## config.mk

```make
export PLATFORM = ihp-sg13g2
export DESIGN_NAME = mem_access_stage
export DESIGN_NICKNAME = d
export VERILOG_FILES = /design/src/rtl/mem_access_stage.sv
export SDC_FILE = /design/constraint.sdc
export NUM_CORES = 1
export LEC_CHECK = 0
export ABC_AREA = 0
export BUFFER_PORTS_ARGS = -buffer_cell sg13g2_buf_2
export CORE_MARGIN = 20
export CORE_UTILIZATION = 35
export DETAILED_ROUTE_END_ITERATION = 8
export GPL_TIMING_DRIVEN = 0
export PLACE_DENSITY_LB_ADDON = 0.12
export SETUP_SLACK_MARGIN = 0.05
export SYNTH_ARGS = -nofsm -noshare
export SYNTH_HDL_FRONTEND = slang
export SYNTH_SLANG_ARGS = --single-unit
```

## constraint.sdc

```tcl
create_clock -name clk -period 2.3 [get_ports clk]
set_input_delay 0.23 -clock clk [delete_from_list [all_inputs] [get_ports clk]]
set_output_delay 0.23 -clock clk [all_outputs]
set_load 0.03 [all_outputs]
```

## src/rtl/mem_access_stage.sv

```systemverilog
// Pipeline MEM stage: data-memory loads/stores over a req/ready handshake, load align/extend, store strobes.
// Latency: 1 cycle for non-memory ops and errors; 1 + k cycles for memory ops (k >= 1 cycles waiting on dmem_ready).
// Backpressure: stall_out is high for the whole outstanding access; upstream holds its instruction until IDLE.
//
// Ports:
//   clk, reset (async, active-low)
//   valid_in, alu_result_in, store_data_in, rd_in, reg_write_in, mem_read_in, mem_write_in, funct3_in : EX/MEM register
//   stall_out                                                  : hold upstream
//   dmem_req/we/addr/wdata/wstrb, dmem_rdata, dmem_ready       : data memory port
//   valid_out, alu_result_out, mem_data_out, rd_out,
//   reg_write_out, mem_to_reg_out, err_out                     : registered result to WB
module mem_access_stage (
  input  logic        clk,
  input  logic        reset,
  input  logic        valid_in,
  input  logic [31:0] alu_result_in,
  input  logic [31:0] store_data_in,
  input  logic [4:0]  rd_in,
  input  logic        reg_write_in,
  input  logic        mem_read_in,
  input  logic        mem_write_in,
  input  logic [2:0]  funct3_in,
  output logic        stall_out,
  output logic        dmem_req,
  output logic        dmem_we,
  output logic [31:0] dmem_addr,
  output logic [31:0] dmem_wdata,
  output logic [3:0]  dmem_wstrb,
  input  logic [31:0] dmem_rdata,
  input  logic        dmem_ready,
  output logic        valid_out,
  output logic [31:0] alu_result_out,
  output logic [31:0] mem_data_out,
  output logic [4:0]  rd_out,
  output logic        reg_write_out,
  output logic        mem_to_reg_out,
  output logic        err_out
);

  localparam logic [0:0] ST_IDLE = 1'b0;
  localparam logic [0:0] ST_REQ  = 1'b1;

  logic [0:0]  state_q, state_d;

  // Instruction fields held while the access is outstanding.
  logic        is_load_q, is_load_d;
  logic [2:0]  funct3_q, funct3_d;
  logic [1:0]  addr_lo_q, addr_lo_d;
  logic [31:0] alu_q, alu_d;
  logic [4:0]  rd_q, rd_d;
  logic        rw_q, rw_d;

  logic        dmem_req_q, dmem_req_d;
  logic        dmem_we_q, dmem_we_d;
  logic [31:0] dmem_addr_q, dmem_addr_d;
  logic [31:0] dmem_wdata_q, dmem_wdata_d;
  logic [3:0]  dmem_wstrb_q, dmem_wstrb_d;

  logic        valid_out_q, valid_out_d;
  logic [31:0] alu_result_out_q, alu_result_out_d;
  logic [31:0] mem_data_out_q, mem_data_out_d;
  logic [4:0]  rd_out_q, rd_out_d;
  logic        reg_write_out_q, reg_write_out_d;
  logic        mem_to_reg_out_q, mem_to_reg_out_d;
  logic        err_out_q, err_out_d;

  // Decode of the incoming instruction.
  logic        is_mem;
  logic        bad_f3;
  logic        misalign;
  logic        illegal;
  logic [3:0]  st_strb;
  logic [31:0] st_data;
  logic [31:0] ld_shift;
  logic [15:0] ld_half;
  logic [31:0] ld_ext;

  always_comb begin
    is_mem   = mem_read_in | mem_write_in;
    bad_f3   = (funct3_in == 3'b011) || (funct3_in[2:1] == 2'b11);
    misalign = ((funct3_in[1:0] == 2'b01) && alu_result_in[0]) ||
               ((funct3_in[1:0] == 2'b10) && (alu_result_in[1:0] != 2'b00));
    illegal  = is_mem && (bad_f3 || misalign || (mem_read_in && mem_write_in));
  end

  // Store lane replication: the memory picks the lanes via the strobes.
  always_comb begin
    st_strb = 4'b1111;
    st_data = store_data_in;
    case (funct3_in[1:0])
      2'b00: begin
        st_strb = 4'b0001 << alu_result_in[1:0];
        st_data = {4{store_data_in[7:0]}};
      end
      2'b01: begin
        st_strb = alu_result_in[1] ? 4'b1100 : 4'b0011;
        st_data = {2{store_data_in[15:0]}};
      end
      default: begin
        st_strb = 4'b1111;
        st_data = store_data_in;
      end
    endcase
  end

  // Load lane select and extension, using the latched address offset.
  always_comb begin
    ld_shift = dmem_rdata >> {addr_lo_q, 3'b000};
    ld_half  = addr_lo_q[1] ? dmem_rdata[31:16] : dmem_rdata[15:0];
    case (funct3_q)
      3'b000:  ld_ext = {{24{ld_shift[7]}}, ld_shift[7:0]};
      3'b001:  ld_ext = {{16{ld_half[15]}}, ld_half};
      3'b100:  ld_ext = {24'h0, ld_shift[7:0]};
      3'b101:  ld_ext = {16'h0, ld_half};
      default: ld_ext = dmem_rdata;
    endcase
  end

  always_comb begin
    state_d          = state_q;
    is_load_d        = is_load_q;
    funct3_d         = funct3_q;
    addr_lo_d        = addr_lo_q;
    alu_d            = alu_q;
    rd_d             = rd_q;
    rw_d             = rw_q;
    dmem_req_d       = dmem_req_q;
    dmem_we_d        = dmem_we_q;
    dmem_addr_d      = dmem_addr_q;
    dmem_wdata_d     = dmem_wdata_q;
    dmem_wstrb_d     = dmem_wstrb_q;
    valid_out_d      = 1'b0;
    alu_result_out_d = alu_result_out_q;
    mem_data_out_d   = mem_data_out_q;
    rd_out_d         = rd_out_q;
    reg_write_out_d  = 1'b0;
    mem_to_reg_out_d = mem_to_reg_out_q;
    err_out_d        = 1'b0;

    case (state_q)
      ST_IDLE: begin
        if (valid_in) begin
          if (!is_mem || illegal) begin
            // Plain op or rejected access: result next edge, no memory traffic.
            valid_out_d      = 1'b1;
            alu_result_out_d = alu_result_in;
            mem_data_out_d   = 32'h0;
            rd_out_d         = rd_in;
            reg_write_out_d  = illegal ? 1'b0 : reg_write_in;
            mem_to_reg_out_d = 1'b0;
            err_out_d        = illegal;
          end else begin
            state_d      = ST_REQ;
            is_load_d    = mem_read_in;
            funct3_d     = funct3_in;
            addr_lo_d    = alu_result_in[1:0];
            alu_d        = alu_result_in;
            rd_d         = rd_in;
            rw_d         = reg_write_in;
            dmem_req_d   = 1'b1;
            dmem_we_d    = mem_write_in;
            dmem_addr_d  = {alu_result_in[31:2], 2'b00};
            dmem_wdata_d = mem_write_in ? st_data : 32'h0;
            dmem_wstrb_d = mem_write_in ? st_strb : 4'b0000;
          end
        end
      end
      ST_REQ: begin
        // dmem_* registers hold their values until the memory completes.
        if (dmem_ready) begin
          state_d          = ST_IDLE;
          dmem_req_d       = 1'b0;
          valid_out_d      = 1'b1;
          alu_result_out_d = alu_q;
          mem_data_out_d   = is_load_q ? ld_ext : 32'h0;
          rd_out_d         = rd_q;
          reg_write_out_d  = is_load_q & rw_q;
          mem_to_reg_out_d = is_load_q;
        end
      end
      default: state_d = ST_IDLE;
    endcase
  end

  always_ff @(posedge clk or negedge reset) begin
    if (!reset) begin
      state_q          <= ST_IDLE;
      is_load_q        <= 1'b0;
      funct3_q         <= 3'b0;
      addr_lo_q        <= 2'b0;
      alu_q            <= 32'h0;
      rd_q             <= 5'h0;
      rw_q             <= 1'b0;
      dmem_req_q       <= 1'b0;
      dmem_we_q        <= 1'b0;
      dmem_addr_q      <= 32'h0;
      dmem_wdata_q     <= 32'h0;
      dmem_wstrb_q     <= 4'h0;
      valid_out_q      <= 1'b0;
      alu_result_out_q <= 32'h0;
      mem_data_out_q   <= 32'h0;
      rd_out_q         <= 5'h0;
      reg_write_out_q  <= 1'b0;
      mem_to_reg_out_q <= 1'b0;
      err_out_q        <= 1'b0;
    end else begin
      state_q          <= state_d;
      is_load_q        <= is_load_d;
      funct3_q         <= funct3_d;
      addr_lo_q        <= addr_lo_d;
      alu_q            <= alu_d;
      rd_q             <= rd_d;
      rw_q             <= rw_d;
      dmem_req_q       <= dmem_req_d;
      dmem_we_q        <= dmem_we_d;
      dmem_addr_q      <= dmem_addr_d;
      dmem_wdata_q     <= dmem_wdata_d;
      dmem_wstrb_q     <= dmem_wstrb_d;
      valid_out_q      <= valid_out_d;
      alu_result_out_q <= alu_result_out_d;
      mem_data_out_q   <= mem_data_out_d;
      rd_out_q         <= rd_out_d;
      reg_write_out_q  <= reg_write_out_d;
      mem_to_reg_out_q <= mem_to_reg_out_d;
      err_out_q        <= err_out_d;
    end
  end

  assign stall_out      = (state_q == ST_REQ);
  assign dmem_req       = dmem_req_q;
  assign dmem_we        = dmem_we_q;
  assign dmem_addr      = dmem_addr_q;
  assign dmem_wdata     = dmem_wdata_q;
  assign dmem_wstrb     = dmem_wstrb_q;
  assign valid_out      = valid_out_q;
  assign alu_result_out = alu_result_out_q;
  assign mem_data_out   = mem_data_out_q;
  assign rd_out         = rd_out_q;
  assign reg_write_out  = reg_write_out_q;
  assign mem_to_reg_out = mem_to_reg_out_q;
  assign err_out        = err_out_q;

endmodule

```

==> qor.txt, run 1 <==
crit path time final = 1.96 ns
Worst-Margin Slew = 0.399 ns
Worst Skew = 0.00475 ns
first-pass GRT wire length = 55400 um
largest net degree at the start of global routing = 17
Via Count = 6475
Setup crit start = stall_out
Initial Util = 36.1%
Critical Path RT = 2.55 ns
Hold Fails Final Rpt = 0
type of the worst setup path = register to register
cells on worst reg2reg path = 10
unrepaired setup endpoints after global routing = no
Final nets = 1180
Hold WS = 0.0499 ns
top_reg_cell synth = dfrbpq_1
vias in the first global route = 7106
Reg-to-Reg Start = stall_out
# setup viols final = 0
maxcap violations = 0
worst skew pair latency = 0.37 ns
status = finished, violations left
Pwr Total = 9.78 mW
CP startpoint kind = register
most frequent CP cell = buf_1
PwrDens = 538 mW/mm2
GRT Residual Overflow = 0
failing checks = fanout limit
CP Buf/Inv Count = 6
Pleak = 1380 nW
Yosys reg bits = 154
post-cts resize count = 0
Critical Path Fanout Max = 8
Boundary Pins = 255
worst vdd ir = 5.04 mV
Metal2 usage = 20.4%
core area = 0.0381 mm2
slew margin rel. = 84.1%
Vias/cell = 6.03
Routed WL = 38400 um
DRC = 0
gr busiest metal = Metal2
Final period util = 85.0%
diodes inserted = 0
top cell type by total area after synthesis = dfrbpq_1
routability cong. = 0.582
antenna violations before repair = 0
max-fanout violation count = 1
WL/cell = 35.8 um
post-route ant nets = 0
clock-pin transition on the worst setup and hold timing paths = 0.03 ns
synth top area cells = dfrbpq_1 (55%), mux2_1 (20%), o21ai_1 (7.1%)
worst min path class = input pin to register
CTS tree = done
Ys Warns = 1
row count = 51
WP data arrival = 2.20 ns
H-tree levels = 5
Syn-to-layout area delta = 32.0%
critical path depth = 10
FILL cells = 2227
Post-Syn Area = 0.0138 mm2
Crit. End Element = register
Fmax = 0.511 GHz
Post-CTS Setup Bufs = 0
CTS Root Cell = buf_8
synth cell count leaders = dfrbpq_1 (154), mux2_1 (151), o21ai_1 (107)
CP top delay family = buffers and inverters
clock tree buffer depth = 3
Global Route Metal3 Usage = 15.2%
1st-pass router iterations = 4
Port Buf Inserts = 251
Metal4 Resource Use GR = 0%
Cells on Worst Hold Path = 3
share of layout cells above drive strength 1 = 30.4%
DIE WIDTH = 238 um
Detailed Place HPWL = 31000 um
worst hold start = funct3_in[2]
DIE HEIGHT = 238 um
Overall Global Routing Usage = 8.78%
CTS Sinks = 154
TAP cells = 0
Pins Over Slew Limit = 0
# hold bufs at CTS = 0
largest stage delay on the critical path = 0.27 ns
count of different cell masters after synthesis = 28
syn_area_per_cell = 20.1 um2
sequential fraction of the synthesis area = 54.8%
count leader, synth = dfrbpq_1
cell count after synthesis = 685
worst-path cell chain = buf_1, nand2b_1, and2_1, buf_1, nor2_2, buf_8, buf_1, buf_8, buf_1, mux2_1
DR iter-0 viols = 345
Synth top area share = 54.8%
full die area = 0.0568 mm2
critical path's slowest cell = buf_1
CTS buffer count = 49
routing by layer:
| layer | wire, um | part of all wire (%) |
|---|---|---|
| Metal3 | 18700 | 49 |
| Metal2 | 19200 | 50 |
| Metal5 | 0 | 0 |
| Metal4 | 582 | 1.5 |
cells in the final DEF, fill, tap and decap left out:
cell type,n
buf_16,16
tielo,2
nor3_1,2
and4_1,10
nand2b_1,7
nand2_1,28
a21oi_1,10
a21o_1,2
dfrbpq_1,154
buf_4,5
buf_2,267
buf_1,122
nor4_2,1
nor2_1,4
buf_8,35
a22oi_1,14
nand2_2,1
nand3_1,33
nand4_1,2
and2_1,13
o21ai_1,107
mux2_1,151
inv_1,44
or2_1,1
nor2_2,1
or4_1,1
nand3b_1,11
nor2b_1,11
a221oi_1,18
state kept, by name, indices dropped and copies added, names as in the netlist:
| signal | count |
|---|---|
| alu_q | 30 |
| rd_q | 5 |
| err_out | 1 |
| mem_data_out | 32 |
| dmem_wstrb | 4 |
| dmem_req | 1 |
| alu_result_out | 32 |
| rd_out | 5 |
| dmem_we | 1 |
| addr_lo_q | 1 |
| rw_q | 1 |
| funct3_q | 3 |
| is_load_q | 1 |
| mem_to_reg_out | 1 |
| valid_out | 1 |
| reg_write_out | 1 |
| dmem_addr | 1 |
| stall_out | 1 |
| dmem_wdata | 32 |
area by class of cell:
cell class | count | area, um2 | area share, %
inverters | 38 | 207 | 1.14
flip-flops and latches | 154 | 7540 | 41.5
repair buffers | 332 | 2860 | 15.8
plain buffers | 64 | 562 | 3.09
multi-input cells | 428 | 5450 | 30.0
tie cells | 2 | 14.5 | 0.0799
clock inverters | 6 | 32.7 | 0.180
clock buffers | 49 | 1500 | 8.28
worst paths after layout:
path,to,slack (ns)
max in group asynchronous,dmem_wdata[7],1.33
worst max-delay path,rd_out[3],0.34
worst min register to register,mem_data_out[26],0.29
worst min-delay path,funct3_q[2],0.05
worst max register to register,rd_out[3],0.34
min in group asynchronous,mem_data_out[19],0.37
logic make-up (layout without fill, tap and decap cells):
group	after synthesis	after routing	synth area share [%]
mux	151	151	19.9
other cells	1	2	0.0527
compound gates	151	151	10.9
buf+inv	102	489	5.59
flops	154	154	54.8
simple gates	126	126	8.75
tightest hold or removal path, delay by kind of cell:
kind            cells  cell delay [ns]
compound gates      1             0.04
buf+inv             1             0.06
simple gates        1             0.05
where the power goes:
part / switching (mW) / internal [mW] / total, mW
Clock: 0.950 / 2.07 / 3.02
Combinational: 1.28 / 0.877 / 2.16
Sequential: 0.213 / 4.39 / 4.61
Total: 2.44 / 7.34 / 9.78
metrics by stage:
stage | util, % | instance area, um2 | setup TNS [ns] | instances | worst slack [ns]
finish | 47.7 | 18200 | 0 | 1073 | 0.345
global route | 47.7 | 18200 | 0 | 1073 | 0.158
CTS | 47.7 | 18200 | 0 | 1073 | 0.287
detailed placement | 43.6 | 16600 | 0 | 1018 | 0.251
global placement | 42.1 | 16100 | -21.80 | 937 | -0.182
floorplan | - | 13800 | 0 | 686 | 1.03
Power figures use the tool's default switching activity.
==> run 2, diff against run 1 <==
- RECOVER_POWER: not set -> 25
- SKIP_CTS_REPAIR_TIMING: not set -> 1
==> qor.txt, run 2 (synthesized netlist as in run 1, its figures left out) <==
Cell Int Power = 7.34 mW (about the same)
Final nets = 1180 (unchanged)
crit path time final = 1.96 ns (+0.0000350 ns)
Pleak = 1380 nW (about the same)
Finished Core Util = 47.7% (about the same)
clock-pin transition on the worst setup and hold timing paths = 0.03 ns (about the same)
full die area = 0.0568 mm2 (unchanged)
Syn-to-layout area delta = 32.0% (about the same)
Place WS = 0.251 ns (unchanged)
Critical Path Fanout Max = 8 (unchanged)
GRT Residual Overflow = 0 (unchanged)
Fin Setup TNS = 0 ns (unchanged)
maxcap violations = 0 (unchanged)
1st-pass router iterations = 4 (unchanged)
Fmax = 0.511 GHz (about the same)
worst vdd ir = 5.04 mV (about the same)
DR iter-0 viols = 345 (unchanged)
core area = 0.0381 mm2 (unchanged)
WL/cell = 35.8 um (about the same)
Post-Place Cell Area = 0.0166 mm2 (unchanged)
final setup margin = 0.344 ns (-0.0000350 ns)
worst skew pair latency = 0.37 ns (about the same)
Hold Fails Final Rpt = 0 (unchanged)
Worst-Margin Slew = 0.399 ns (unchanged)
CTS Root Cell = buf_8
clock tree buffer depth = 3 (unchanged)
H-tree levels = 5 (unchanged)
vias in the first global route = 7106 (unchanged)
Initial Util = 36.1% (unchanged)
antenna violations before repair = 0 (unchanged)
max-fanout violation count = 1 (unchanged)
largest net degree at the start of global routing = 17 (unchanged)
Overall Global Routing Usage = 8.78% (unchanged)
CTS buffer count = 49 (unchanged)
Detailed Place HPWL = 31000 um (unchanged)
Crit. End Element = register
unrepaired setup endpoints after global routing = no
fin area = 0.0182 mm2 (about the same)
DIE HEIGHT = 238 um (unchanged)
largest stage delay on the critical path = 0.27 ns (about the same)
Boundary Pins = 255 (unchanged)
Critical Path RT = 2.55 ns (about the same)
Sw Ratio = 25.0% (about the same)
CP top delay family = buffers and inverters
Worst Skew = 0.00475 ns (+0.000000160 ns)
WP data arrival = 2.20 ns (about the same)
Via Count = 6474 (-0.015%)
Final period util = 85.0% (about the same)
Vias/cell = 6.03 (about the same)
routability cong. = 0.582 (unchanged)
# setup viols final = 0 (unchanged)
Metal4 WL post-DR = 582 um (unchanged)
DRC = 0 (unchanged)
PwrDens = 538 mW/mm2 (about the same)
Metal2 Routed Length = 19200 um (about the same)
Port Buf Inserts = 251 (unchanged)
post-route ant nets = 0 (unchanged)
worst-path cell chain = buf_1, nand2b_1, and2_1, buf_1, nor2_2, buf_8, buf_1, buf_8, buf_1, mux2_1
type of the worst setup path = register to register
CP Buf/Inv Count = 6 (unchanged)
diodes inserted = 0 (unchanged)
Flop pwr share = 47.1% (about the same)
worst min path class = input pin to register
WL Metal3 = 18700 um (about the same)
row count = 51 (unchanged)
clock share of power = 30.9% (about the same)
critical path's slowest cell = buf_1
first-pass GRT wire length = 55400 um (unchanged)
commonest non-fill, non-tap cell in the layout = buf_2
CTS Sinks = 154 (unchanged)
Psw = 2.44 mW (about the same)
most frequent CP cell = buf_1
CTS tree = done
DIE WIDTH = 238 um (unchanged)
status = finished, violations left
share of layout cells above drive strength 1 = 30.3% (-0.093 points)
Routed WL = 38400 um (about the same)
Pins Over Slew Limit = 0 (unchanged)
CP startpoint kind = register
slew margin rel. = 84.1% (unchanged)
Hold WS = 0.0499 ns (-0.00000370 ns)
failing checks = fanout limit
most frequent cells in the layout = buf_2 (266), dfrbpq_1 (154), mux2_1 (151)
TAP cells = 0 (unchanged)
Comb pwr share = 22.1% (about the same)
-- run 2: cell types whose count changed in the layout (fill, tap and decap cells not counted) --
cell	delta
buf_2	-1
buf_1	+1
-- run 2: cell type report --
cell class | count | area, um2
Inverter | 38 | 207
Sequential cell | 154 | 7540
Multi-Input combinational cell | 428 | 5450
Buffer | 64 | 562
Tie cell | 2 | 14.5
Fill cell | 2228 | 20000
Clock inverter | 6 | 32.7
Timing Repair Buffer | 332 | 2860
Clock buffer | 49 | 1500
-- run 2: path summary, 6_finish.rpt --
| check | from | endpoint | slack (ns) | cells past startpoint |
|---|---|---|---|---|
| min in group asynchronous | reset | mem_data_out[19] | 0.40 | 3 |
| worst min-delay path | funct3_in[2] | funct3_q[2] | 0.05 | 3 |
| max in group asynchronous | reset | dmem_wdata[7] | 1.30 | 5 |
| worst min register to register | mem_data_out[26] | mem_data_out[26] | 0.29 | 2 |
| worst max register to register | stall_out | rd_out[3] | 0.34 | 10 |
| worst max-delay path | stall_out | rd_out[3] | 0.34 | 10 |
-- run 2: worst reg2reg max path: stages (launching register included) --
cell and delay [ns]:
dfrbpq_1 0.17, buf_1 0.10, nand2b_1 0.15, and2_1 0.11
buf_1 0.17, nor2_2 0.16, buf_8 0.11, buf_1 0.27
buf_8 0.16, buf_1 0.22, mux2_1 0.21
-- run 2: power by group through the flow --
stage          registers (mW)  clock network (mW)  logic, mW
3_3_place_gp             4.65                   0       2.10
5_1_grt                  4.66                3.18       2.32
2_1_floorplan            5.08                   0      0.811
6_report                 4.61                3.02       2.16
3_5_place_dp             4.62                   0       2.18
4_1_cts                  4.61                3.05       2.18
-- run 2: routing by layer --
layer,vias to the layer above,global-route usage (%),share of wire (%)
Metal5,-,0,0
Metal4,0,0,1.5
Metal2,3043,20.4,50
Metal3,93,15.2,49
Metal1,3338,-,-
-- run 2: through the flow --
stage,std cells,power [mW]
2_1_floorplan,686,5.90
3_3_place_gp,937,6.75
3_5_place_dp,1018,6.81
4_1_cts,1073,9.84
5_1_grt,1073,10.2
6_report,1073,9.78
==> run 3, diff against run 2 <==
- CORE_ASPECT_RATIO: not set -> 0.7
==> qor.txt, run 3 (synthesized netlist as in run 1, its figures left out) <==
worst-path cell chain = buf_1, nand2b_1, and2_1, buf_1, nor2_2, buf_8, buf_1, buf_8, buf_1, mux2_1
Pins Over Slew Limit = 0 (unchanged)
worst skew pair latency = 0.38 ns (about the same)
Routed WL = 38600 um (+0.53%)
TAP cells = 0 (unchanged)
CTS buffer count = 49 (unchanged)
vias in the first global route = 7031 (-1.1%)
CTS tree = done
footprint of the multi-input gates = 0.00545 mm2 (unchanged)
PwrDens = 532 mW/mm2 (-1.2%)
DIE HEIGHT = 206 um (-14%)
CP startpoint kind = register
Worst Skew = 0.0157 ns (+0.0109 ns)
most frequent CP cell = buf_1
max-fanout violation count = 1 (unchanged)
H-tree levels = 5 (unchanged)
Initial Util = 35.8% (-0.32 points)
worst min path class = input pin to register
Metal2 Routed Length = 19700 um (+2.8%)
Port Buf Inserts = 251 (unchanged)
Fmax = 0.522 GHz (+2.0%)
WL Metal3 = 18600 um (-0.74%)
CTS Root Cell = buf_8
largest stage delay on the critical path = 0.23 ns (-0.04 ns)
GRT Residual Overflow = 0 (unchanged)
Fin Setup TNS = 0 ns (unchanged)
maxcap violations = 0 (unchanged)
Boundary Pins = 255 (unchanged)
most frequent cells in the layout = buf_2 (239), dfrbpq_1 (154), mux2_1 (151)
Syn-to-layout area delta = 33.1%
Critical Path Fanout Max = 8 (unchanged)
clock-pin transition on the worst setup and hold timing paths = 0.03 ns (about the same)
share of layout cells above drive strength 1 = 27.5% (-2.8 points)
1st-pass router iterations = 6 (+2)
DRC = 0 (unchanged)
largest net degree at the start of global routing = 17 (unchanged)
WP data arrival = 2.17 ns (-0.03 ns)
full die area = 0.0570 mm2 (+0.45%)
diodes inserted = 0 (unchanged)
WL/cell = 35.6 um (-0.59%)
type of the worst setup path = register to register
DIE WIDTH = 277 um (+16%)
CTS Sinks = 154 (unchanged)
uppermost layer routed = Metal4
critical path's slowest cell = buf_1
Metal4 WL post-DR = 379 um (-35%)
clock tree buffer depth = 3 (unchanged)
FF/Latch Area = 0.00754 mm2 (unchanged)
Final period util = 83.3% (-1.7 points)
row count = 43 (-16%)
DR iter-0 viols = 336 (-2.6%)
post-route ant nets = 0 (unchanged)
commonest non-fill, non-tap cell in the layout = buf_2
Hold Fails Final Rpt = 0 (unchanged)
Vias/cell = 5.91 (-2.0%)
Worst-Margin Slew = 0.428 ns (+0.0294 ns)
Pleak = 1380 nW (+0.24%)
first-pass GRT wire length = 55100 um (-0.62%)
# setup viols final = 0 (unchanged)
FILL cells = 2280 (+2.3%)
Critical Path RT = 2.55 ns (about the same)
core area = 0.0385 mm2 (+0.89%)
Via Count = 6417 (-0.88%)
Final nets = 1192 (+1.0%)
failing checks = fanout limit
Overall Global Routing Usage = 8.73% (-0.043 points)
crit path time final = 1.92 ns (-0.0391 ns)
slew margin rel. = 82.9% (-1.2 points)
Finished Core Util = 47.7% (about the same)
unrepaired setup endpoints after global routing = no
Detailed Place HPWL = 30900 um (-0.22%)
Crit. End Element = register
antenna violations before repair = 0 (unchanged)
Pwr Total = 9.75 mW (-0.36%)
routability cong. = 0.564 (-3.1%)
status = finished, violations left
worst vdd ir = 6.55 mV (+30%)
## run 3: cell count changes in the layout (fill, tap and decap cells not counted), sizes merged
cell,before,now
buf,445,444
dlygate4sd3,0,13
## run 3: per-stage QoR
stage | hold slack, ns | worst slack (ns) | std cells | area, um2
after floorplan | 0.292 | 1.03 | 686 | 13800
final | 0.0495 | 0.384 | 1085 | 18300
after global routing | 0.00124 | 0.158 | 1085 | 18300
after detailed placement | 0.285 | 0.167 | 1017 | 16600
after global placement | 0.283 | -0.194 | 937 | 16100
after CTS | 0.0185 | 0.312 | 1072 | 18200
## run 3: layout make-up
| cell class | instances | area share [%] |
|---|---|---|
| clock inverter | 6 | 0.178 |
| inverter | 38 | 1.13 |
| tie | 2 | 0.0792 |
| buffer | 64 | 3.07 |
| multi-input combinational | 428 | 29.7 |
| timing repair buffer | 344 | 16.5 |
| sequential | 154 | 41.2 |
| clock buffer | 49 | 8.21 |
## run 3: where the power goes
part / switching, mW / internal (mW) / total, mW
sequential: 0.204 / 4.39 / 4.60
combinational: 1.27 / 0.865 / 2.14
clock: 0.944 / 2.07 / 3.01
## run 3: worst max-delay path, delay by kind of cell, from the launching register on
| family | cells | cell delay (ns) |
|---|---|---|
| buffers and inverters | 6 | 1.00 |
| AND/OR/NAND/NOR | 3 | 0.43 |
| multiplexers | 1 | 0.22 |
| flip-flops | 1 | 0.17 |
## run 3: path summary, 6_finish.rpt
kind	from	endpoint	slack [ns]	cells past startpoint
max	stall_out	rd_out[4]	0.38	10
min reg2reg	mem_data_out[30]	mem_data_out[30]	0.29	2
min in group asynchronous	reset	mem_data_out[30]	0.41	3
max in group asynchronous	reset	dmem_wstrb[1]	1.14	6
min	reg_write_in	reg_write_out	0.05	3
max reg2reg	stall_out	rd_out[4]	0.38	10
## run 3: per-layer routing
metal	up-vias	global-route usage, %
Metal1	3351	-
Metal2	2984	20.2
Metal3	82	15.2
Metal4	0	0.00765
Metal5	-	0
